--- src/rtl/jbi_min_rq_rdq_issue_pkg.sv ---
// Shared constants and FSM encoding for the RDQ-to-SCTAG request issue block.
package jbi_min_rq_rdq_issue_pkg;

  localparam int unsigned JBI_RQ_CREDITS = 4;
  localparam int unsigned JBI_RDQ_WIDTH  = 64;
  localparam int unsigned JBI_CNT_W      = 3;

  typedef enum logic {
    ST_IDLE  = 1'b0,
    ST_ISSUE = 1'b1
  } issue_state_e;

endpackage

--- src/rtl/jbi_min_rq_rdq_issue_if.sv ---
// Bus bundle between the RDQ/CSR/SCTAG side and the issue block.
interface jbi_min_rq_rdq_issue_if;
  import jbi_min_rq_rdq_issue_pkg::*;

  logic                     rdq_rd_en;
  logic [JBI_RDQ_WIDTH-1:0] rdq_dout;
  logic                     csr_issue_stall;
  logic                     sctag_credit_ret;
  logic                     issue_rdq_pop;
  logic                     sctag_req_vld;
  logic [JBI_RDQ_WIDTH-1:0] sctag_req;
  logic [JBI_CNT_W-1:0]     credit_cnt;
  logic                     credit_err;

  modport slave (
    input  rdq_rd_en, rdq_dout, csr_issue_stall, sctag_credit_ret,
    output issue_rdq_pop, sctag_req_vld, sctag_req, credit_cnt, credit_err
  );

  modport master (
    output rdq_rd_en, rdq_dout, csr_issue_stall, sctag_credit_ret,
    input  issue_rdq_pop, sctag_req_vld, sctag_req, credit_cnt, credit_err
  );
endinterface

--- src/rtl/jbi_min_rq_rdq_issue_credit_cnt.sv ---
// Saturating SCTAG credit counter with a sticky overflow/underflow error flag.
module jbi_min_rq_credit_cnt
  import jbi_min_rq_rdq_issue_pkg::*;
#(
  parameter int unsigned MAX   = JBI_RQ_CREDITS,
  parameter int unsigned CNT_W = JBI_CNT_W
) (
  input  logic             clk,
  input  logic             rst,
  input  logic             inc,
  input  logic             dec,
  output logic [CNT_W-1:0] cnt,
  output logic             err
);

  localparam logic [CNT_W-1:0] MAX_C = CNT_W'(MAX);
  localparam logic [CNT_W-1:0] ONE_C = CNT_W'(1);

  logic [CNT_W-1:0] cnt_q, cnt_d;
  logic             err_q, err_d;

  // Simultaneous inc/dec cancel; out-of-range moves clamp and latch the error.
  always_comb begin
    cnt_d = cnt_q;
    err_d = err_q;
    if (inc && !dec) begin
      if (cnt_q >= MAX_C) err_d = 1'b1;
      else                cnt_d = cnt_q + ONE_C;
    end else if (dec && !inc) begin
      if (cnt_q == '0)    err_d = 1'b1;
      else                cnt_d = cnt_q - ONE_C;
    end
  end

  always_ff @(posedge clk or posedge rst) begin
    if (rst) begin
      cnt_q <= MAX_C;
      err_q <= 1'b0;
    end else begin
      cnt_q <= cnt_d;
      err_q <= err_d;
    end
  end

  assign cnt = cnt_q;
  assign err = err_q;

endmodule

--- src/rtl/jbi_min_rq_rdq_issue.sv ---
// Pops RDQ head entries and issues them to SCTAG, one request per two cycles, credit-limited.
module jbi_min_rq_rdq_issue
  import jbi_min_rq_rdq_issue_pkg::*;
(
  input  logic                        clk,
  input  logic                        rst,
  jbi_min_rq_rdq_issue_if.slave       bus
);

  issue_state_e             state_q;
  logic [JBI_RDQ_WIDTH-1:0] req_q;
  logic [JBI_CNT_W-1:0]     cnt;
  logic                     err;
  logic                     pop;

  // Pop is decided combinationally so the header is captured on the same edge.
  assign pop = !rst && (state_q == ST_IDLE) && bus.rdq_rd_en &&
               (cnt != '0) && !bus.csr_issue_stall;

  always_ff @(posedge clk or posedge rst) begin
    if (rst) begin
      state_q <= ST_IDLE;
      req_q   <= '0;
    end else begin
      case (state_q)
        ST_IDLE: begin
          if (pop) begin
            req_q   <= bus.rdq_dout;
            state_q <= ST_ISSUE;
          end
        end
        ST_ISSUE: state_q <= ST_IDLE;
        default:  state_q <= ST_IDLE;
      endcase
    end
  end

  jbi_min_rq_credit_cnt #(
    .MAX   (JBI_RQ_CREDITS),
    .CNT_W (JBI_CNT_W)
  ) u_credit_cnt (
    .clk (clk),
    .rst (rst),
    .inc (bus.sctag_credit_ret),
    .dec (pop),
    .cnt (cnt),
    .err (err)
  );

  assign bus.issue_rdq_pop = pop;
  assign bus.sctag_req_vld = (state_q == ST_ISSUE);
  assign bus.sctag_req     = req_q;
  assign bus.credit_cnt    = cnt;
  assign bus.credit_err    = err;

endmodule
--- src/flat_wrapper.sv ---
// flat-port wrapper written by rule: the top's interface ports become plain ports
module jbi_min_rq_rdq_issue_flat import jbi_min_rq_rdq_issue_pkg::*;
  (clk, rst, bus_rdq_rd_en, bus_rdq_dout, bus_csr_issue_stall, bus_sctag_credit_ret, bus_issue_rdq_pop, bus_sctag_req_vld, bus_sctag_req, bus_credit_cnt, bus_credit_err);
  jbi_min_rq_rdq_issue_if bus_i ();
  input  logic clk;
  input  logic rst;
  input wire logic [$bits(bus_i.rdq_rd_en)-1:0] bus_rdq_rd_en;
  input wire logic [$bits(bus_i.rdq_dout)-1:0] bus_rdq_dout;
  input wire logic [$bits(bus_i.csr_issue_stall)-1:0] bus_csr_issue_stall;
  input wire logic [$bits(bus_i.sctag_credit_ret)-1:0] bus_sctag_credit_ret;
  output wire logic [$bits(bus_i.issue_rdq_pop)-1:0] bus_issue_rdq_pop;
  output wire logic [$bits(bus_i.sctag_req_vld)-1:0] bus_sctag_req_vld;
  output wire logic [$bits(bus_i.sctag_req)-1:0] bus_sctag_req;
  output wire logic [$bits(bus_i.credit_cnt)-1:0] bus_credit_cnt;
  output wire logic [$bits(bus_i.credit_err)-1:0] bus_credit_err;
  assign bus_i.rdq_rd_en = bus_rdq_rd_en;
  assign bus_i.rdq_dout = bus_rdq_dout;
  assign bus_i.csr_issue_stall = bus_csr_issue_stall;
  assign bus_i.sctag_credit_ret = bus_sctag_credit_ret;
  assign bus_issue_rdq_pop = bus_i.issue_rdq_pop;
  assign bus_sctag_req_vld = bus_i.sctag_req_vld;
  assign bus_sctag_req = bus_i.sctag_req;
  assign bus_credit_cnt = bus_i.credit_cnt;
  assign bus_credit_err = bus_i.credit_err;
  jbi_min_rq_rdq_issue u_core (.clk(clk), .rst(rst), .bus(bus_i));
endmodule
--- config.mk ---
export PLATFORM = asap7
export DESIGN_NAME = jbi_min_rq_rdq_issue_flat
export DESIGN_NICKNAME = d
export VERILOG_FILES = /design/src/rtl/jbi_min_rq_rdq_issue_pkg.sv /design/src/rtl/jbi_min_rq_rdq_issue_if.sv /design/src/rtl/jbi_min_rq_rdq_issue_credit_cnt.sv /design/src/rtl/jbi_min_rq_rdq_issue.sv /design/src/flat_wrapper.sv
export SDC_FILE = /design/constraint.sdc
export NUM_CORES = 1
export LEC_CHECK = 0
export ABC_AREA = 1
export BUFFER_PORTS_ARGS = -buffer_cell BUFx2_ASAP7_75t_R
export CORE_MARGIN = 1
export CORE_UTILIZATION = 50
export CORNER = TC
export DETAILED_ROUTE_END_ITERATION = 6
export GPL_TIMING_DRIVEN = 0
export PLACE_DENSITY = 0.81
export SYNTH_ARGS = -nofsm -noshare
export SYNTH_HDL_FRONTEND = slang
export SYNTH_SLANG_ARGS = --single-unit
--- constraint.sdc ---
# times in ps, capacitances in fF
create_clock -name clk -period 460 [get_ports clk]
set_input_delay 0 -clock clk [delete_from_list [all_inputs] [get_ports clk]]
set_output_delay 0 -clock clk [all_outputs]
set_load 0.5 [all_outputs]
--- asap7_excerpts/config.mk ---
# From asap7/config.mk (excerpt)
# A value set with ?= is a default, which the design's own settings replace.
export DONT_USE_CELLS          = *x1p*_ASAP7* *xp*_ASAP7*
export DONT_USE_CELLS          += SDF* ICG*
export PLACE_DENSITY ?= 0.60
export MIN_ROUTING_LAYER       ?= M2
export MIN_CLK_ROUTING_LAYER   ?= M4
export MAX_ROUTING_LAYER       ?= M7
--- asap7_excerpts/tech.lef ---
# From asap7/lef/asap7_tech_1x_201209.lef (excerpt)
LAYER M1
  TYPE ROUTING ;
  DIRECTION VERTICAL ;
  PITCH 0.036 ;
  WIDTH 0.018 ;
END M1
LAYER M2
  TYPE ROUTING ;
  DIRECTION HORIZONTAL ;
  WIDTH 0.018 ;
  PITCH 0.045 0.036 ;
END M2
LAYER M3
  TYPE ROUTING ;
  DIRECTION VERTICAL ;
  PITCH 0.036 ;
  WIDTH 0.018 ;
END M3
LAYER M4
  TYPE ROUTING ;
  DIRECTION HORIZONTAL ;
  PITCH 0.048 ;
  WIDTH 0.024 ;
END M4
LAYER M5
  TYPE ROUTING ;
  DIRECTION VERTICAL ;
  PITCH 0.048 ;
  WIDTH 0.024 ;
END M5
LAYER M6
  TYPE ROUTING ;
  DIRECTION HORIZONTAL ;
  PITCH 0.064 ;
  WIDTH 0.032 ;
END M6
LAYER M7
  TYPE ROUTING ;
  DIRECTION VERTICAL ;
  PITCH 0.064 ;
  WIDTH 0.032 ;
  TYPE ROUTING ;
  DIRECTION VERTICAL ;
END M7
# From asap7/lef/asap7sc7p5t_28_R_1x_220121a.lef (excerpt)
SITE asap7sc7p5t
  CLASS CORE ;
  SIZE 0.054 BY 0.270 ;
END asap7sc7p5t
--- asap7_excerpts/setRC.tcl ---
# From asap7/setRC.tcl (excerpt)
# kohm/um and fF/um, for estimates until the routed wires are extracted.
set_layer_rc -layer M2 -resistance 4.62311E-02 -capacitance 1.84542E-01
set_layer_rc -layer M3 -resistance 3.63251E-02 -capacitance 1.53955E-01
set_layer_rc -layer M4 -resistance 2.03083E-02 -capacitance 1.89434E-01
set_layer_rc -layer M5 -resistance 1.93005E-02 -capacitance 1.71593E-01
set_layer_rc -layer M6 -resistance 1.18619E-02 -capacitance 1.76146E-01
set_layer_rc -layer M7 -resistance 1.25311E-02 -capacitance 1.47030E-01
set_wire_rc -signal -resistance 3.23151E-02 -capacitance 1.73323E-01
set_wire_rc -clock -resistance 5.13971E-02 -capacitance 1.44549E-01
--- asap7_excerpts/cells.lib ---
/* Excerpt of the cell library that the flow read, with its values unchanged. It holds, for a
   selection of cell families, the type with the most total area after synthesis of run 1. It also
   covers part of the worst setup path after synthesis of run 1. Delay tables are given for some
   arcs of that path. Of an arc's conditions, only those that set its delay on the path are kept.
   Further tables are examples, with their first few index points only. All files have the units and
   conditions of the first. Everything else is left out. */
/* asap7/lib/NLDM/asap7sc7p5t_AO_RVT_TT_nldm_211120.lib.gz */
library (asap7sc7p5t_AO_RVT_TT_nldm_211120) {
  delay_model : table_lookup;
  capacitive_load_unit (1,ff);
  leakage_power_unit : "1pW";
  time_unit : "1ps";
  voltage_unit : "1V";
  nom_temperature : 25;
  nom_voltage : 0.7;
  operating_conditions (PVT_0P7V_25C) {
    process : 1;
    temperature : 25;
    voltage : 0.7;
  }
  cell (AO21x1_ASAP7_75t_R) {
    area : 0.08748;
    leakage_power () {
      value : 121.333;
    }
    pin (Y) {
      direction : output;
      function : "(A1 * A2) + (B)";
    }
    pin (A1) {
      direction : input;
      capacitance : 0.556025;
      rise_capacitance : 0.556025;
      fall_capacitance : 0.547479;
    }
    pin (A2) {
      direction : input;
      capacitance : 0.57002;
      rise_capacitance : 0.57002;
      fall_capacitance : 0.56961;
    }
    pin (B) {
      direction : input;
      capacitance : 0.570737;
      rise_capacitance : 0.56451;
      fall_capacitance : 0.570737;
    }
  }
}
/* asap7/lib/NLDM/asap7sc7p5t_INVBUF_RVT_TT_nldm_220122.lib.gz */
library (asap7sc7p5t_INVBUF_RVT_TT_nldm_211120) {
  lu_table_template (delay_template_7x7_x1) {
    variable_1 : input_net_transition;
    variable_2 : total_output_net_capacitance;
  }
  cell (INVx1_ASAP7_75t_R) {
    area : 0.04374;
    pin (Y) {
      direction : output;
      function : "!A";
      timing () {
        related_pin : "A";
        timing_sense : negative_unate;
        timing_type : combinational;
        cell_fall (delay_template_7x7_x1) {
          index_1 ("5, 10, 20, 40, 80, 160, 320");
          index_2 ("0.72, 1.44, 2.88, 5.76, 11.52, 23.04, 46.08");
          values ( \
            "6.00518, 8.39622, 13.0781, 22.4237, 41.1426, 78.379, 153.031", \
            "7.71302, 10.1596, 14.8368, 24.1492, 42.761, 80.0613, 154.617", \
            "10.1061, 13.3743, 18.4017, 27.697, 46.399, 83.5346, 158.105", \
            "13.269, 17.8226, 24.5832, 35.049, 53.655, 90.7296, 165.181", \
            "17.3575, 23.7179, 33.1966, 47.1425, 68.0362, 105.158, 179.514", \
            "22.5185, 31.2389, 44.3655, 63.7283, 92.1292, 134.491, 208.906", \
            "28.6074, 40.4989, 58.5851, 85.3283, 124.678, 182.428, 267.697" \
          );
        }
      }
    }
    pin (A) {
      direction : input;
      capacitance : 0.619928;
      rise_capacitance : 0.619928;
      fall_capacitance : 0.619647;
    }
  }
}
/* asap7/lib/NLDM/asap7sc7p5t_SEQ_RVT_TT_nldm_220123.lib */
library (asap7sc7p5t_SEQ_RVT_TT_nldm_220123) {
  power_lut_template (passive_power_template_7x1) {
    variable_1 : input_transition_time;
  }
  cell (DFFASRHQNx1_ASAP7_75t_R) {
    area : 0.37908;
    leakage_power () {
      value : 288.555;
    }
    pin (QN) {
      direction : output;
      function : "IQN";
    }
    pin (CLK) {
      direction : input;
      capacitance : 0.462899;
      rise_capacitance : 0.462899;
      fall_capacitance : 0.461096;
      internal_power () {
        when : "(!D * !RESETN * !SETN * !QN)";
        rise_power (passive_power_template_7x1) {
          index_1 ("5, 10, 20");
          values ( \
            "0.267014, 0.264108, 0.259228" \
          );
        }
      }
    }
    pin (D) {
      direction : input;
      capacitance : 0.561679;
      rise_capacitance : 0.561679;
      fall_capacitance : 0.558755;
    }
    pin (RESETN) {
      direction : input;
      capacitance : 0.73979;
      rise_capacitance : 0.73979;
      fall_capacitance : 0.737324;
    }
    pin (SETN) {
      direction : input;
      capacitance : 1.07945;
      rise_capacitance : 1.07724;
      fall_capacitance : 1.07945;
    }
    ff (IQN,IQNN) {
      clear : "!SETN";
      clocked_on : "CLK";
      next_state : "!D";
      preset : "!RESETN";
    }
  }
}
/* asap7/lib/NLDM/asap7sc7p5t_SIMPLE_RVT_TT_nldm_211120.lib.gz */
library (asap7sc7p5t_SIMPLE_RVT_TT_nldm_211120) {
  lu_table_template (delay_template_7x7_x1) {
    variable_1 : input_net_transition;
    variable_2 : total_output_net_capacitance;
  }
  power_lut_template (power_template_7x7_x1) {
    variable_1 : input_transition_time;
    variable_2 : total_output_net_capacitance;
  }
  cell (NOR2x1_ASAP7_75t_R) {
    area : 0.08748;
    leakage_power () {
      value : 82.0628;
    }
    pin (Y) {
      direction : output;
      function : "(!A * !B)";
      internal_power () {
        related_pin : "B";
        rise_power (power_template_7x7_x1) {
          index_1 ("5, 10, 20");
          index_2 ("0.72, 1.44, 2.88");
          values ( \
            "0.228081, 0.232551, 0.235763", \
            "0.22085, 0.227728, 0.229636", \
            "0.215885, 0.21955, 0.223622" \
          );
        }
      }
    }
    pin (A) {
      direction : input;
      capacitance : 1.00136;
      rise_capacitance : 0.963743;
      fall_capacitance : 1.00136;
    }
    pin (B) {
      direction : input;
      capacitance : 1.01718;
      rise_capacitance : 1.01718;
      fall_capacitance : 1.01471;
    }
  }
  cell (XOR2x2_ASAP7_75t_R) {
    area : 0.16038;
    pin (Y) {
      direction : output;
      function : "(A * !B) + (!A * B)";
      timing () {
        related_pin : "A";
        timing_sense : negative_unate;
        timing_type : combinational;
        when : "B";
        cell_rise (delay_template_7x7_x1) {
          index_1 ("5, 10, 20, 40, 80, 160, 320");
          index_2 ("1.44, 2.88, 5.76, 11.52, 23.04, 46.08, 92.16");
          values ( \
            "32.1664, 35.9781, 42.4961, 54.3811, 77.389, 123.055, 214.219", \
            "33.7981, 37.603, 44.1245, 56.008, 79.0165, 124.686, 215.851", \
            "37.0541, 40.8184, 47.3287, 59.2474, 82.2672, 127.932, 219.091", \
            "42.2355, 46.0374, 52.5525, 64.4496, 87.4534, 133.127, 224.293", \
            "49.7168, 53.4988, 60.0022, 71.8853, 94.9062, 140.581, 231.742", \
            "60.4818, 64.2792, 70.7983, 82.6947, 105.759, 151.316, 242.581", \
            "75.8531, 79.6903, 86.2592, 98.2232, 121.258, 166.924, 257.978" \
          );
        }
      }
    }
    pin (A) {
      direction : input;
      capacitance : 0.920837;
      rise_capacitance : 0.839147;
      fall_capacitance : 0.920837;
    }
    pin (B) {
      direction : input;
      capacitance : 0.972031;
      rise_capacitance : 0.972031;
      fall_capacitance : 0.964337;
    }
  }
}
Cells and area after synthesis of run 1, for the excerpt's cell types
Cells by type: DFFASRHQNx1 (number 69, area 26.157 µm²); NOR2x1 (number 68, area 5.949 µm²); AO21x1 (number 65, area 5.686 µm²); INVx1 (number 74, area 3.237 µm²); XOR2x2 (number 1, area 0.160 µm²); other types (18) (number 36, area 4.680 µm²); all cells (number 313, area 45.869 µm²).

Cell delays on the worst setup path before layout of run 1
OpenSTA, ideal clock, no wires.

Path type: input to register. Arrival at the input port: 0.0 ps.

Arc by arc: INVx1 (pins A to Y, edges rise to fall, input transition 0.0 ps, load 52.17 fF, arc delay 171.2 ps); NAND2x1 (pins A to Y, edges fall to rise, input transition 348.3 ps, load 1.02 fF, arc delay 64.8 ps); NOR2x1 (pins B to Y, edges rise to fall, input transition 66.5 ps, load 2.26 fF, arc delay 28.5 ps); NAND3x1 (pins A to Y, edges fall to rise, input transition 30.7 ps, load 2.35 fF, arc delay 25.4 ps); OAI21x1 (pins B to Y, edges rise to fall, input transition 35.0 ps, load 0.92 fF, arc delay 16.0 ps); XOR2x2 (pins A to Y, edges fall to rise, input transition 17.3 ps, load 0.56 fF, arc delay 33.9 ps).

Arrival time: 339.8 ps. Data required time: 441.1 ps. Setup slack: 101.3 ps.

==> results summary, run 1 <==
The run finished, with violations left. The final reports fail on negative hold slack. The average cell area after synthesis is 0.1465 sq um.

Tracing the worst setup path back leads to its startpoint at u_core.bus.sctag_req_vld. Buffers inserted to repair hold after CTS numbered roughly 120. The max-slew violation total from the final report is 0. The routability congestion estimate from global placement is around 0.53.

The net count reported at finish is 815. The number of stages on the worst setup path came out at 7. The first-pass GRT wire length is around 1800 um. The cell sitting at the root of the clock tree is a BUFx2_ASAP7_75t_R. The worst setup skew after layout is about 6.5 ps. After routing the design area is a little under 80 sq um. TritonCTS built the clock tree. The area of the placeable core is around 90 sq um. The count of TritonRoute iterations in the first routing pass came out at 3. Summed over all layers, the global routing overflow is 0. Setup repair after global routing left no endpoint under its margin. The insertion delay to the later sink of the worst-skew pair came out at ~63 ps.

Setup violations remaining at the end of the flow were counted as 0. The DRC violation count after routing came out at 0. After synthesis, the cell types taking the most area are DFFASRHQNx1_ASAP7_75t_R 57%, NOR2x1_ASAP7_75t_R 13%, AO21x1_ASAP7_75t_R 12%. The cell count of the worst reg-to-reg path is 9. The post-synthesis async set-or-reset flop share came out at 100.0%. The number of placed instances with taps included came out at roughly 590. The part of the Yosys area used for sequential elements came out at around 57%.

The critical path's slowest cell is DFFASRHQNx1_ASAP7_75t_R. The total number of placement rows is 35. CTS built an H-tree with a depth of 3.

The netlist uses 23 different library cells. The cell count after synthesis came out at roughly 310. The clock share of power is 18.8%.

The total leakage power is approximately 56 nW. The number of diodes added for antenna fixing came out at 0. The critical register-to-register path endpoint is u_core.u_credit_cnt.cnt[1].

The height of the chip came out at 11.58 um. The startpoint of the lowest-slack register-to-register path is u_core.u_credit_cnt.cnt[2]. The post-CTS setup buffer count is 0. Counting the buffers created by CTS gives 9. Once the floorplan was initialized, standard cells occupied about half of the core. The cell area power density is 7640 nW/um^2. The worst endpoint required time is 460 ps. Per report_power, the combinational group accounts for around 40% of the total. The post-cts gate resize count came out at 0. The relative slew slack came out at about 58%. The final non-filler cell total is slightly above 800. The maximum fanout along the worst path is 11. At the pin with the least slew margin, the transition time is 135.7 ps. The maximum single-stage delay on the critical path is 72 ps. Traced cell by cell, the critical path runs through NAND2x1, INVx1, NAND2x2, NOR2x2, BUFx12f, BUFx4f, BUFx2.

Sorting the synthesized cells by how often they occur yields 74 x INVx1_ASAP7_75t_R, 69 x DFFASRHQNx1_ASAP7_75t_R, 68 x NOR2x1_ASAP7_75t_R. The post-route netlist has a little over half of its cells at a drive strength greater than 1. Setup slack on the worst reg-to-reg path comes out at 180 ps. The number of hold violations in the final report is 2. For this run, the number of Yosys warnings is 1.

Summed over its instances, the top area cell type makes up 57.02% of the synthesized netlist area. The switching part of the total power came out at a little under a third. The nature of the critical path endpoint is an output port. For this design the total switching power over the nets is 0.1892 mW. IR analysis of the VDD net gives a maximum drop of 2828 uV.

The post-detailed-route via-to-cell ratio came out at 5.383. The average wire per cell in the routed design came out at between 1.5 and 2 um. The worst setup path endpoint is bus_issue_rdq_pop.

Broken down by cell family, the worst path's largest delay share belongs to buffers and inverters. The maximum clock path buffer count came out at 2. The synthesized netlist occupies a cell area of 45.87 sq um. After clock tree synthesis, the clock-pin slew on the worst setup and hold paths is 33 ps. In the global route stage, overall resource usage came out at roughly a tenth. Once placement finished, the instance area stood at about 62 sq um. From synthesis to final layout, the design area changed by 71.20%.

The worst setup path is launched from a register. The min-delay analysis places its worst path in the category input port to asynchronous set/reset pin. The number of buffers and inverters on the critical path came out at 4. The largest net degree at the start of global routing is 29.

Setup total negative slack on the finished layout was measured at 0 ps. CTS saw between 60 and 70 sinks. Input and output buffers added on the ports amount to 138. The violation count after the first detailed-routing iteration came out at 64. The top-level I/O count came out at ~140.

The shortest period the worst path allows came out at between 200 and 300 ps. The sequential share of power came out at around two fifths. The floorplan step set the die width to ~12 um. The fmax is ~3400 MHz. The routed layout has about 4.4k vias.

The largest total area in the synthesized netlist belongs to DFFASRHQNx1_ASAP7_75t_R. The most used flip-flop cell after synthesis is DFFASRHQNx1_ASAP7_75t_R. The sum of net half-perimeters after detailed placement came out at between 700 and 800 um.

Wires add up to 1284 um. The tool flagged a number of max-cap violations equal to 0. The final hold slack came out at -0.9280 ps.

The kind of critical path is register to output port. The residual antenna-violating net count after detailed routing is 0. The cell-internal power came out at between 0.4 and 0.5 mW. By instance count, the leading cell after synthesis is INVx1_ASAP7_75t_R. Of the available clock period, the critical path in the final layout requires 64.77%. The total die area is ~130 sq um. Data on the critical path arrives at its endpoint at 298 ps. In this run, synthesis produced a sequential element count of 69.

The number of global-route vias before repair came out at roughly 3.9k.
## power groups by stage
stage	logic, mW	registers, mW	clock network (mW)
finish	0.247	0.240	0.113
global route	0.260	0.243	0.117
CTS	0.214	0.239	0.112
detailed placement	0.177	0.244	0
global placement	0.173	0.243	0
floorplan	0.110	0.241	0
## cells in the final DEF (no fill, tap or decap)
cell type	synthesis	routed
AOI21x1_ASAP7_75t_R	2	2
BUFx3_ASAP7_75t_R	9	9
BUFx16f_ASAP7_75t_R	0	1
AOI211x1_ASAP7_75t_R	1	1
NAND3x2_ASAP7_75t_R	1	1
OAI21x1_ASAP7_75t_R	3	3
NOR3x1_ASAP7_75t_R	1	1
FAx1_ASAP7_75t_R	1	1
BUFx12f_ASAP7_75t_R	4	4
BUFx10_ASAP7_75t_R	0	2
TIEHIx1_ASAP7_75t_R	1	69
NOR2x2_ASAP7_75t_R	1	1
BUFx8_ASAP7_75t_R	0	2
NAND2x2_ASAP7_75t_R	1	1
OR3x1_ASAP7_75t_R	1	1
XOR2x2_ASAP7_75t_R	1	1
BUFx6f_ASAP7_75t_R	1	1
DFFASRHQNx1_ASAP7_75t_R	69	69
AO21x1_ASAP7_75t_R	65	65
INVx1_ASAP7_75t_R	74	73
BUFx4f_ASAP7_75t_R	1	1
INVx2_ASAP7_75t_R	1	2
BUFx2_ASAP7_75t_R	0	361
NOR2x1_ASAP7_75t_R	68	68
AND2x2_ASAP7_75t_R	2	2
NAND2x1_ASAP7_75t_R	4	4
BUFx12_ASAP7_75t_R	0	1
NAND3x1_ASAP7_75t_R	1	1
## flip-flops by register name (all words and copies together), names as in the netlist
register	cells
u_core.u_credit_cnt.err	1
u_core.u_credit_cnt.cnt	3
u_core.bus.sctag_req	64
u_core.bus.sctag_req_vld	1
## how the worst min path moves through the flow
stage	from	endpoint	slack [ps]	cells after the start
finish	rst	u_core.bus.sctag_req[11]	-0.9	4
global route	rst	u_core.bus.sctag_req[22]	-1	4
CTS	bus_rdq_dout[13]	u_core.bus.sctag_req[13]	-47	2
detailed placement	bus_rdq_dout[21]	u_core.bus.sctag_req[21]	25	2
global placement	bus_rdq_dout[22]	u_core.bus.sctag_req[22]	25	2
floorplan	bus_rdq_dout[25]	u_core.bus.sctag_req[25]	8	1
## area by class of cell
cell class                      instances  area [sq um]
Buffer                                 15         2.100
Clock buffer                           14         1.487
Fill cell                             334         11.28
Inverter                               75         3.310
Multi-Input combinational cell        153         14.27
Sequential cell                        69         26.16
Tap cell                               70         2.041
Tie cell                               69         3.018
Timing Repair Buffer                  353         26.14
## worst min-delay path: stages
cell and delay, ps:
BUFx2_ASAP7_75t_R 15, BUFx2_ASAP7_75t_R 19, BUFx2_ASAP7_75t_R 19, INVx2_ASAP7_75t_R 48
## logic make-up after synthesis
| family | share of synthesized area (%) |
|---|---|
| XOR/XNOR | 0.3497 |
| buffers and inverters | 11.76 |
| AND/OR/NAND/NOR | 16.27 |
| AO/OA/AOI/OAI | 14.05 |
| other | 0.09536 |
| flip-flops | 57.02 |
| adder cells (fa/ha/maj) | 0.4450 |
## through the flow
stage                     setup WS, ps  util (%)  power (mW)  hold WS [ps]
after global routing             148.2     87.44      0.6199        -1.453
after floorplan                  101.3         -      0.3503         7.898
after global placement           29.05     67.86      0.4167         24.52
after detailed placement         191.0     68.49      0.4211         24.74
final                            162.1     87.44      0.6000       -0.9280
after CTS                        166.0     80.13      0.5657        -46.53
## routing by layer
layer  global-route usage [%]  vias to the layer above  wire [um]
M7                          0                        -          0
M6                          0                        0          0
M5                      5.203                        0         75
M4                      3.656                       86        122
M3                      21.42                      306        681
M2                      20.81                     2294        406
M1                          -                     1717          -
(Power assumes the default switching activity.)
==> run 2: changes to the inputs <==
--- a/config.mk
+++ b/config.mk
@@ -5,14 +5,14 @@
 export SDC_FILE = /design/constraint.sdc
 export NUM_CORES = 1
 export LEC_CHECK = 0
-export ABC_AREA = 1
+export ABC_AREA = 0
 export BUFFER_PORTS_ARGS = -buffer_cell BUFx2_ASAP7_75t_R
 export CORE_MARGIN = 1
-export CORE_UTILIZATION = 50
+export CORE_UTILIZATION = 45
 export CORNER = TC
 export DETAILED_ROUTE_END_ITERATION = 6
 export GPL_TIMING_DRIVEN = 0
-export PLACE_DENSITY = 0.81
+export PLACE_DENSITY = 0.77
 export SYNTH_ARGS = -nofsm -noshare
 export SYNTH_HDL_FRONTEND = slang
 export SYNTH_SLANG_ARGS = --single-unit
==> constraint.sdc (replaced) <==
# times in ps, capacitances in fF
create_clock -name clk -period 262 [get_ports clk]
set_input_delay 0 -clock clk [delete_from_list [all_inputs] [get_ports clk]]
set_output_delay 0 -clock clk [all_outputs]
set_load 0.5 [all_outputs]
==> run 2 against run 1 <==
The flow finishes with violations (negative setup slack). Die area is 9.5% higher. Flip-flop and latch count stayed put. Sequential share of layout area shrank 1.1 points. Combinational power increased by 49%. Critical endpoint is now u_core.u_credit_cnt.cnt[1]. Largest power group is now registers.
==> results summary, run 2 <==
The arrival time at the worst endpoint came out at 373 ps (+75 ps). The first-pass GRT wire length came out at 1879 um (+3.5%). The amount of wire on M3 after detailed routing came out at 675 um (-0.88%). The clock-pin slew on the worst setup and hold paths was 32 ps (-2 ps). The count of TritonRoute iterations in the first routing pass came out at 3 (unchanged). The number of port buffers came to 138 (unchanged).

The sum of net half-perimeters after detailed placement is 733.1 um (+1.2%). The fmax is 3032 MHz. Sorting the synthesized cells by area gives the leading types as DFFASRHQNx1_ASAP7_75t_R 57%, OA21x2_ASAP7_75t_R 15%, OR2x2_ASAP7_75t_R 12%. The DRC violation count after routing is 0 (unchanged). The height of the chip is 12.11 um (+4.6%). The slew at the pin closest to its max-slew limit came out at 84.45 ps (-51.23 ps). Setup repair after global routing could not meet its margin everywhere. The max-slew violation total from the final report came out at 0 (unchanged). The final cell area excluding filler cells is 81.31 sq um (+3.5%). TritonCTS built the clock tree. The nature of the critical path endpoint is a register.

The post-synth design cell area is 46.01 sq um (+0.32%). The average wire per cell in the routed design was 1.619 um (+3.1%). The cell area power density is 11580 nW/um^2 (+52%). The fraction of final layout cells with drive strength greater than 1 came to 69.62% (+17 points). Dividing the final minimum period by the clock period gives 125.9%. The total power came to 0.9417 mW (+57%). The total number of H-tree levels is 3 (unchanged). The post-detailed-route via-to-cell ratio is 5.526 (+2.7%). The total die area was 146.7 sq um (+9.5%). The initial core utilization came out at 45.86% (-5.2 points).

The final hold slack was 6.061 ps (+6.989 ps). The total via count after detailed routing came out at 4520 (+2.7%). The biggest area consumer among synthesized cells is DFFASRHQNx1_ASAP7_75t_R. The number of hold violations in the final report came out at 0 (-2). The final reports fail on negative setup slack. The net count reported at finish is 810 (-0.61%). The largest net degree at the start of global routing is 72 (+150%). The total setup violations reported at the end of the flow came out at 68 (+68). The post-synthesis async set-or-reset flop share came out at 100.0% (unchanged). The insertion delay to the later sink of the worst-skew pair is 62 ps (about the same). The count of maximum capacitance violations came out at 0 (unchanged). The count of state elements after synthesis came out at 69 (unchanged).

The worst setup skew after layout came to 5.426 ps (-1.097 ps). The routed length on M2 came out at 456 um (+12%). The number of distinct library cells after synthesis was 23 (unchanged). The violation count after the first detailed-routing iteration came out at 80 (+25%). The worst setup path is launched from a register. The number of buffers created by CTS came to 9 (unchanged). The area of the placeable core came out at 100.3 sq um (+12%). The number of filler cells placed in the layout is 421 (+26%). The residual overflow from global routing came out at 0 (unchanged). The total number of clock tree sinks is 69 (unchanged). The horizontal die dimension is 12.11 um (+4.6%). The number of diodes added for antenna fixing came out at 0 (unchanged). The library cells used most frequently in the layout, excluding fill and tap cells, are 329 x BUFx2_ASAP7_75t_R, 73 x INVx1_ASAP7_75t_R, 69 x DFFASRHQNx1_ASAP7_75t_R, 69 x TIEHIx1_ASAP7_75t_R, 67 x OA21x2_ASAP7_75t_R. The maximum clock path buffer count came out at 2 (unchanged). The number of flip-flops under the largest register name came out at 64 (unchanged). The fraction of the core area covered by cells at the end of the flow is 81.04% (-6.4 points).

The total global-route track usage came out at 9.822% (-0.55 points). Among all flip-flop cells after synthesis, the most frequent one is DFFASRHQNx1_ASAP7_75t_R. The number of global-route vias before repair is 4092 (+3.6%). The total number of placement rows is 37 (+5.7%).

The number of instances in the synthesized netlist came out at 313 (unchanged). The maximum vdd ir drop is 4995 uV (+77%). The routability congestion estimate from global placement is 0.5580 (+4.9%). The library cell used most frequently in the layout, excluding fill and tap cells, is BUFx2_ASAP7_75t_R. The average cell area after synthesis came out at 0.1470 sq um (+0.32%). The worst endpoint required time came to 305 ps (-155 ps).

The relative slew slack is 73.61% (+16 points). The flow ran to the end, but the final reports show violations. The critical path is of the register to register type. The most common cell in the synthesized netlist is INVx1_ASAP7_75t_R. The residual antenna-violating net count after detailed routing came to 0 (unchanged).

The synthesis warning total came to 1 (unchanged). The final sum of negative setup slack is -2293 ps (-2293 ps). The maximum fanout along the worst path is 4 (-7). Compared with the post-synthesis result, the final layout area differs by 76.71%.

The library cell used as clock root buffer is BUFx2_ASAP7_75t_R. By count the netlist is led by 74 x INVx1_ASAP7_75t_R, 69 x DFFASRHQNx1_ASAP7_75t_R, 67 x OA21x2_ASAP7_75t_R. The min-delay analysis places its worst path in the category input port to register. The routed wire length came out at 1324 um (+3.1%). The total leakage power is 71.37 nW (+27%). The top-level I/O count came out at 139 (unchanged). The area share of the leading cell type in the synthesized netlist is 56.84% (-0.18 points). After layout, the minimum clock period comes to approximately 330 ps. The setup slack after layout is -67.86 ps (-229.9 ps). The post-detailed-placement cell area came to 61.63 sq um (+0.19%). The setup slack of the most critical reg-to-reg path was -68 ps (-248 ps). The total M4 wirelength after detailed routing is 123 um (+0.82%). The part of the Yosys area used for sequential elements came out at 56.84% (-0.18 points).
-- run 2: cell families (layout without fill, tap and decap cells) --
kind of cell | after synthesis | in the layout | share of synthesized area (%)
buf+inv | 89 | 452 | 10.46
compound gates | 75 | 75 | 17.08
other cells | 1 | 69 | 0.09506
simple gates | 78 | 78 | 15.08
fa+ha+maj | 1 | 1 | 0.4436
flops | 69 | 69 | 56.84
-- run 2: timing repair --
action	CTS	global route
cloned	0	4
setup endpoints to repair	68	67
pin swaps	4	3
hold endpoints to repair	68	68
setup buffers	7	18
hold buffers	124	56
resized for setup	3	53
-- run 2: final timing paths --
| path | start | endpoint | cells after the start |
|---|---|---|---|
| max in group asynchronous | rst | u_core.bus.sctag_req[35] | 8 |
| max reg2reg | u_core.u_credit_cnt.cnt[0] | u_core.u_credit_cnt.cnt[1] | 9 |
| max | u_core.u_credit_cnt.cnt[0] | u_core.u_credit_cnt.cnt[1] | 9 |
| min | bus_sctag_credit_ret | u_core.u_credit_cnt.err | 5 |
| min reg2reg | u_core.u_credit_cnt.err | u_core.u_credit_cnt.err | 1 |
| min in group asynchronous | rst | u_core.u_credit_cnt.cnt[2] | 6 |
-- run 2: routing by layer --
metal | GRT usage [%] | up-vias | share of wire, %
M7 | 0 | - | 0
M6 | 0 | 0 | 0
M5 | 4.053 | 0 | 5.1
M4 | 3.540 | 77 | 9.3
M3 | 19.70 | 334 | 51
M2 | 21.11 | 2377 | 34
M1 | - | 1732 | -
-- run 2: through the flow --
| stage | setup slack (ps) | cells |
|---|---|---|
| after floorplan | -113.1 | 381 |
| after global placement | -143.0 | 593 |
| after detailed placement | -144.5 | 593 |
| after CTS | -68.50 | 739 |
| after global routing | -77.40 | 818 |
| final | -67.86 | 818 |
-- run 2: report_power, final --
group	switching (mW)	internal, mW
registers	0.0198	0.363
logic	0.148	0.220
clock network	0.101	0.0899
total	0.268	0.673
-- run 2: cell type report --
cell class / count / area [sq um] / area share, %
sequential: 69 / 26.16 / 32.17
inverter: 75 / 3.368 / 4.142
tie: 69 / 3.018 / 3.712
multi-input combinational: 154 / 15.08 / 18.54
clock buffer: 15 / 1.458 / 1.793
tap: 74 / 2.158 / 2.654
timing repair buffer: 349 / 27.60 / 33.94
buffer: 13 / 2.479 / 3.048
-- run 2: worst max-delay path, cell delays in order, from the launching register on --
cell	delay, ps
DFFASRHQNx1_ASAP7_75t_R	65
AND3x1_ASAP7_75t_R	23
OR5x2_ASAP7_75t_R	55
BUFx6f_ASAP7_75t_R	22
NAND2x2_ASAP7_75t_R	12
FAx1_ASAP7_75t_R	42
BUFx3_ASAP7_75t_R	26
OR2x2_ASAP7_75t_R	24
OA21x2_ASAP7_75t_R	24
AOI221x1_ASAP7_75t_R	16
==> run 3: changes to the inputs <==
--- a/config.mk
+++ b/config.mk
@@ -8,11 +8,11 @@
 export ABC_AREA = 0
 export BUFFER_PORTS_ARGS = -buffer_cell BUFx2_ASAP7_75t_R
 export CORE_MARGIN = 1
-export CORE_UTILIZATION = 45
+export CORE_UTILIZATION = 50
 export CORNER = TC
 export DETAILED_ROUTE_END_ITERATION = 6
 export GPL_TIMING_DRIVEN = 0
-export PLACE_DENSITY = 0.77
+export PLACE_DENSITY = 0.81
 export SYNTH_ARGS = -nofsm -noshare
 export SYNTH_HDL_FRONTEND = slang
 export SYNTH_SLANG_ARGS = --single-unit
==> constraint.sdc (replaced) <==
# times in ps, capacitances in fF
create_clock -name clk -period 420 [get_ports clk]
set_input_delay 0 -clock clk [delete_from_list [all_inputs] [get_ports clk]]
set_output_delay 0 -clock clk [all_outputs]
set_load 0.5 [all_outputs]
==> run 3 against run 2 <==
The run now ends clean. Design area shrank 6.4%. Die area fell by 8.4%. Cell count down 4.3%. Flip-flop and latch count unchanged. Register-to-register slack improved by 88 ps. Wire length fell by 3.5%. Sequential share of layout area grew 2.2 points. Combinational power is 45% lower. Clock skew decreased by 0.60 ps. Utilization rose by 3.2 points. Clock power down 38%. Critical path type unchanged.
==> results summary, run 3 (synthesized netlist as in run 2, its figures left out) <==
The maximum vdd ir drop is 2772 uV (-45%). The arrival time at the worst endpoint is 442 ps (+69 ps). The worst-case setup slack after placement is -0.8735 ps (+143.6 ps). The average wire per cell in the routed design is 1.632 um (+0.84%). The top cell types in the final layout, fill and taps aside, are 330 x BUFx2_ASAP7_75t_R, 73 x INVx1_ASAP7_75t_R, 69 x DFFASRHQNx1_ASAP7_75t_R, 69 x TIEHIx1_ASAP7_75t_R, 67 x OA21x2_ASAP7_75t_R. The final cycle utilization of the critical path is 95.13% (-31 points).

The DRC violation count after routing came out at 0 (unchanged). The count of maximum capacitance violations was 0 (unchanged). The critical path in this run is classified as register to register. The height of the chip was 11.59 um (-4.3%).

The worst hold-check path type is input port to register. Leaving out fill and tap cells, the most frequent cell in the layout is BUFx2_ASAP7_75t_R. The fraction of the core area covered by cells at the end of the flow is 84.28% (+3.2 points). The total setup violations reported at the end of the flow is 0 (-100%).

The shortest period the worst path allows came out at 399.6 ps (+69.70 ps). The horizontal die dimension came to 11.59 um (-4.3%). The number of diodes added for antenna fixing came to 0 (unchanged). The relative slew slack came out at 80.65% (+7.0 points). The fraction of final layout cells with drive strength greater than 1 came out at 68.02% (-1.6 points). The largest net degree at the start of global routing came out at 32 (-56%). The top-level I/O count was 139 (unchanged).

Setup repair after global routing left no endpoint under its margin. The area growth from synthesis to layout is 65.43%. The initial core utilization came out at 50.94% (+5.1 points).

The number of filler cells placed in the layout came to 326 (-23%). The post-detailed-placement cell area is 61.75 sq um (+0.19%). The critical path's slowest cell is DFFASRHQNx1_ASAP7_75t_R.

The violation count after the first detailed-routing iteration came to 103 (+29%). Clock tree synthesis selected as its root buffer the cell BUFx2_ASAP7_75t_R. The fmax is 2503 MHz (-17%).

The maximum fanout along the worst path is 10 (+6). The nature of the critical path endpoint is a register. The count of TritonRoute iterations in the first routing pass is 4 (+1).

The routed wire length came out at 1278 um (-3.5%). The routability congestion estimate from global placement came out at 0.5466 (-2.0%). The post-cts gate resize count is 0 (-3).

The total via count after detailed routing came out at 4416 (-2.3%). The total number of H-tree levels came out at 3 (unchanged). The total die area came out at 134.4 sq um (-8.4%). The number of global-route vias before repair was 4094 (+0.049%). The total global-route track usage came out at 10.64% (+0.82 points). Among the stages of the critical path, the cell type that occurs most often is BUFx3_ASAP7_75t_R. The setup slack after layout was 20.44 ps (+88.30 ps). The first-pass GRT wire length is 1854 um (-1.3%). The slew at the pin closest to its max-slew limit is 61.93 ps (-22.52 ps). The kind of cell with the highest combined delay along the critical path is simple AND/OR/NAND/NOR gates. The number of flip-flops under the largest register name came out at 64 (unchanged). The total number of clock tree sinks was 69 (unchanged). The post-detailed-route via-to-cell ratio was 5.640 (+2.1%). The residual overflow from global routing came out at 0 (unchanged). The residual antenna-violating net count after detailed routing is 0 (unchanged). The insertion delay to the later sink of the worst-skew pair is 62 ps (about the same). The max-slew violation total from the final report is 0 (unchanged). The sum of net half-perimeters after detailed placement is 749.4 um (+2.2%). The TritonCTS clock tree is done. The area of the placeable core is 90.32 sq um (-10%).

The number of buffers created by CTS is 9 (unchanged). The total number of placement rows is 35 (-5.4%). STA classifies the critical path startpoint as a register. The net count reported at finish is 779 (-3.8%). The flow ran to the end, and the final reports show no timing, DRC or antenna violations. The worst setup skew after layout is 4.822 ps (-0.6036 ps). The number of buffers and inverters on the critical path came out at 2 (unchanged). The clock-pin slew on the worst setup and hold paths is 31 ps (about the same). The maximum clock path buffer count came to 2 (unchanged). The worst endpoint required time came out at 462 ps (+157 ps). Traced cell by cell, the critical path runs through AND3x1, OR5x1, BUFx3, NAND2x1, FAx1, BUFx3, OR2x2, OA21x2, AOI221x1. The maximum single-stage delay on the critical path is 86 ps (+21 ps).

The final cell area excluding filler cells came out at 76.12 sq um (-6.4%). The cell area power density came out at 7436 nW/um^2 (-36%). The number of port buffers came out at 138 (unchanged).

The total leakage power is 60.37 nW (-15%). The number of hold violations in the final report is 0 (unchanged).
-- run 3: per-layer routing --
layer  track usage, %  routed length (um)
M3              21.67                 649
M6                  0                   0
M7                  0                   0
M5              4.010                  61
M2              22.62                 398
M4              4.138                 169
-- run 3: worst paths after layout --
check / cells after the start / slack, ps / from / to
min in group asynchronous: 6 / 19 / rst / u_core.bus.sctag_req[61]
hold reg to reg: 1 / 55 / u_core.u_credit_cnt.err / u_core.u_credit_cnt.err
setup reg to reg: 9 / 20 / u_core.u_credit_cnt.cnt[2] / u_core.u_credit_cnt.cnt[1]
setup / recovery: 9 / 20 / u_core.u_credit_cnt.cnt[2] / u_core.u_credit_cnt.cnt[1]
max in group asynchronous: 6 / 357 / rst / u_core.u_credit_cnt.cnt[2]
hold / removal: 5 / 5 / bus_rdq_dout[49] / u_core.bus.sctag_req[49]
-- run 3: stage by stage --
| stage | hold slack, ps | setup TNS, ps | instances | total power, mW |
|---|---|---|---|---|
| 6_report | 5.017 | 0 | 783 | 0.5660 |
| 3_5_place_dp | 21.47 | -0.8735 | 591 | 0.4161 |
| 5_1_grt | 0.4301 | 0 | 783 | 0.5840 |
| 2_1_floorplan | 15.50 | 0 | 381 | 0.3482 |
| 4_1_cts | -29.23 | 0 | 729 | 0.5532 |
| 3_3_place_gp | 41.77 | 0 | 589 | 0.4122 |
-- run 3: timing repair --
| action | 4_1_cts | 5_1_grt |
|---|---|---|
| setup buffers | 1 | 0 |
| hold buffers | 122 | 54 |
| endpoints found under the setup margin | 1 | 0 |
| hold endpoints to repair | 137 | 47 |
-- run 3: worst register-to-register path: stages, from the launching register on --
cell,delay (ps)
DFFASRHQNx1_ASAP7_75t_R,86
AND3x1_ASAP7_75t_R,29
OR5x1_ASAP7_75t_R,67
BUFx3_ASAP7_75t_R,38
NAND2x1_ASAP7_75t_R,25
FAx1_ASAP7_75t_R,45
BUFx3_ASAP7_75t_R,27
OR2x2_ASAP7_75t_R,23
OA21x2_ASAP7_75t_R,24
AOI221x1_ASAP7_75t_R,15
-- run 3: power breakdown --
group | internal, mW | leakage [nW] | total, mW | switching (mW)
Sequential | 0.227 | 13.0 | 0.243 | 0.0159
Combinational | 0.120 | 45.7 | 0.204 | 0.0842
Clock | 0.0561 | 1.67 | 0.119 | 0.0632
-- run 3: area by class of cell --
cell class	instances	area (sq um)	share of cell area (%)
Tap cell	70	2.041	2.681
Timing Repair Buffer	317	23.62	31.03
Buffer	14	1.516	1.992
Multi-Input combinational cell	154	15.00	19.71
Tie cell	69	3.018	3.965
Clock buffer	15	1.458	1.915
Sequential cell	69	26.16	34.36
Inverter	75	3.310	4.348
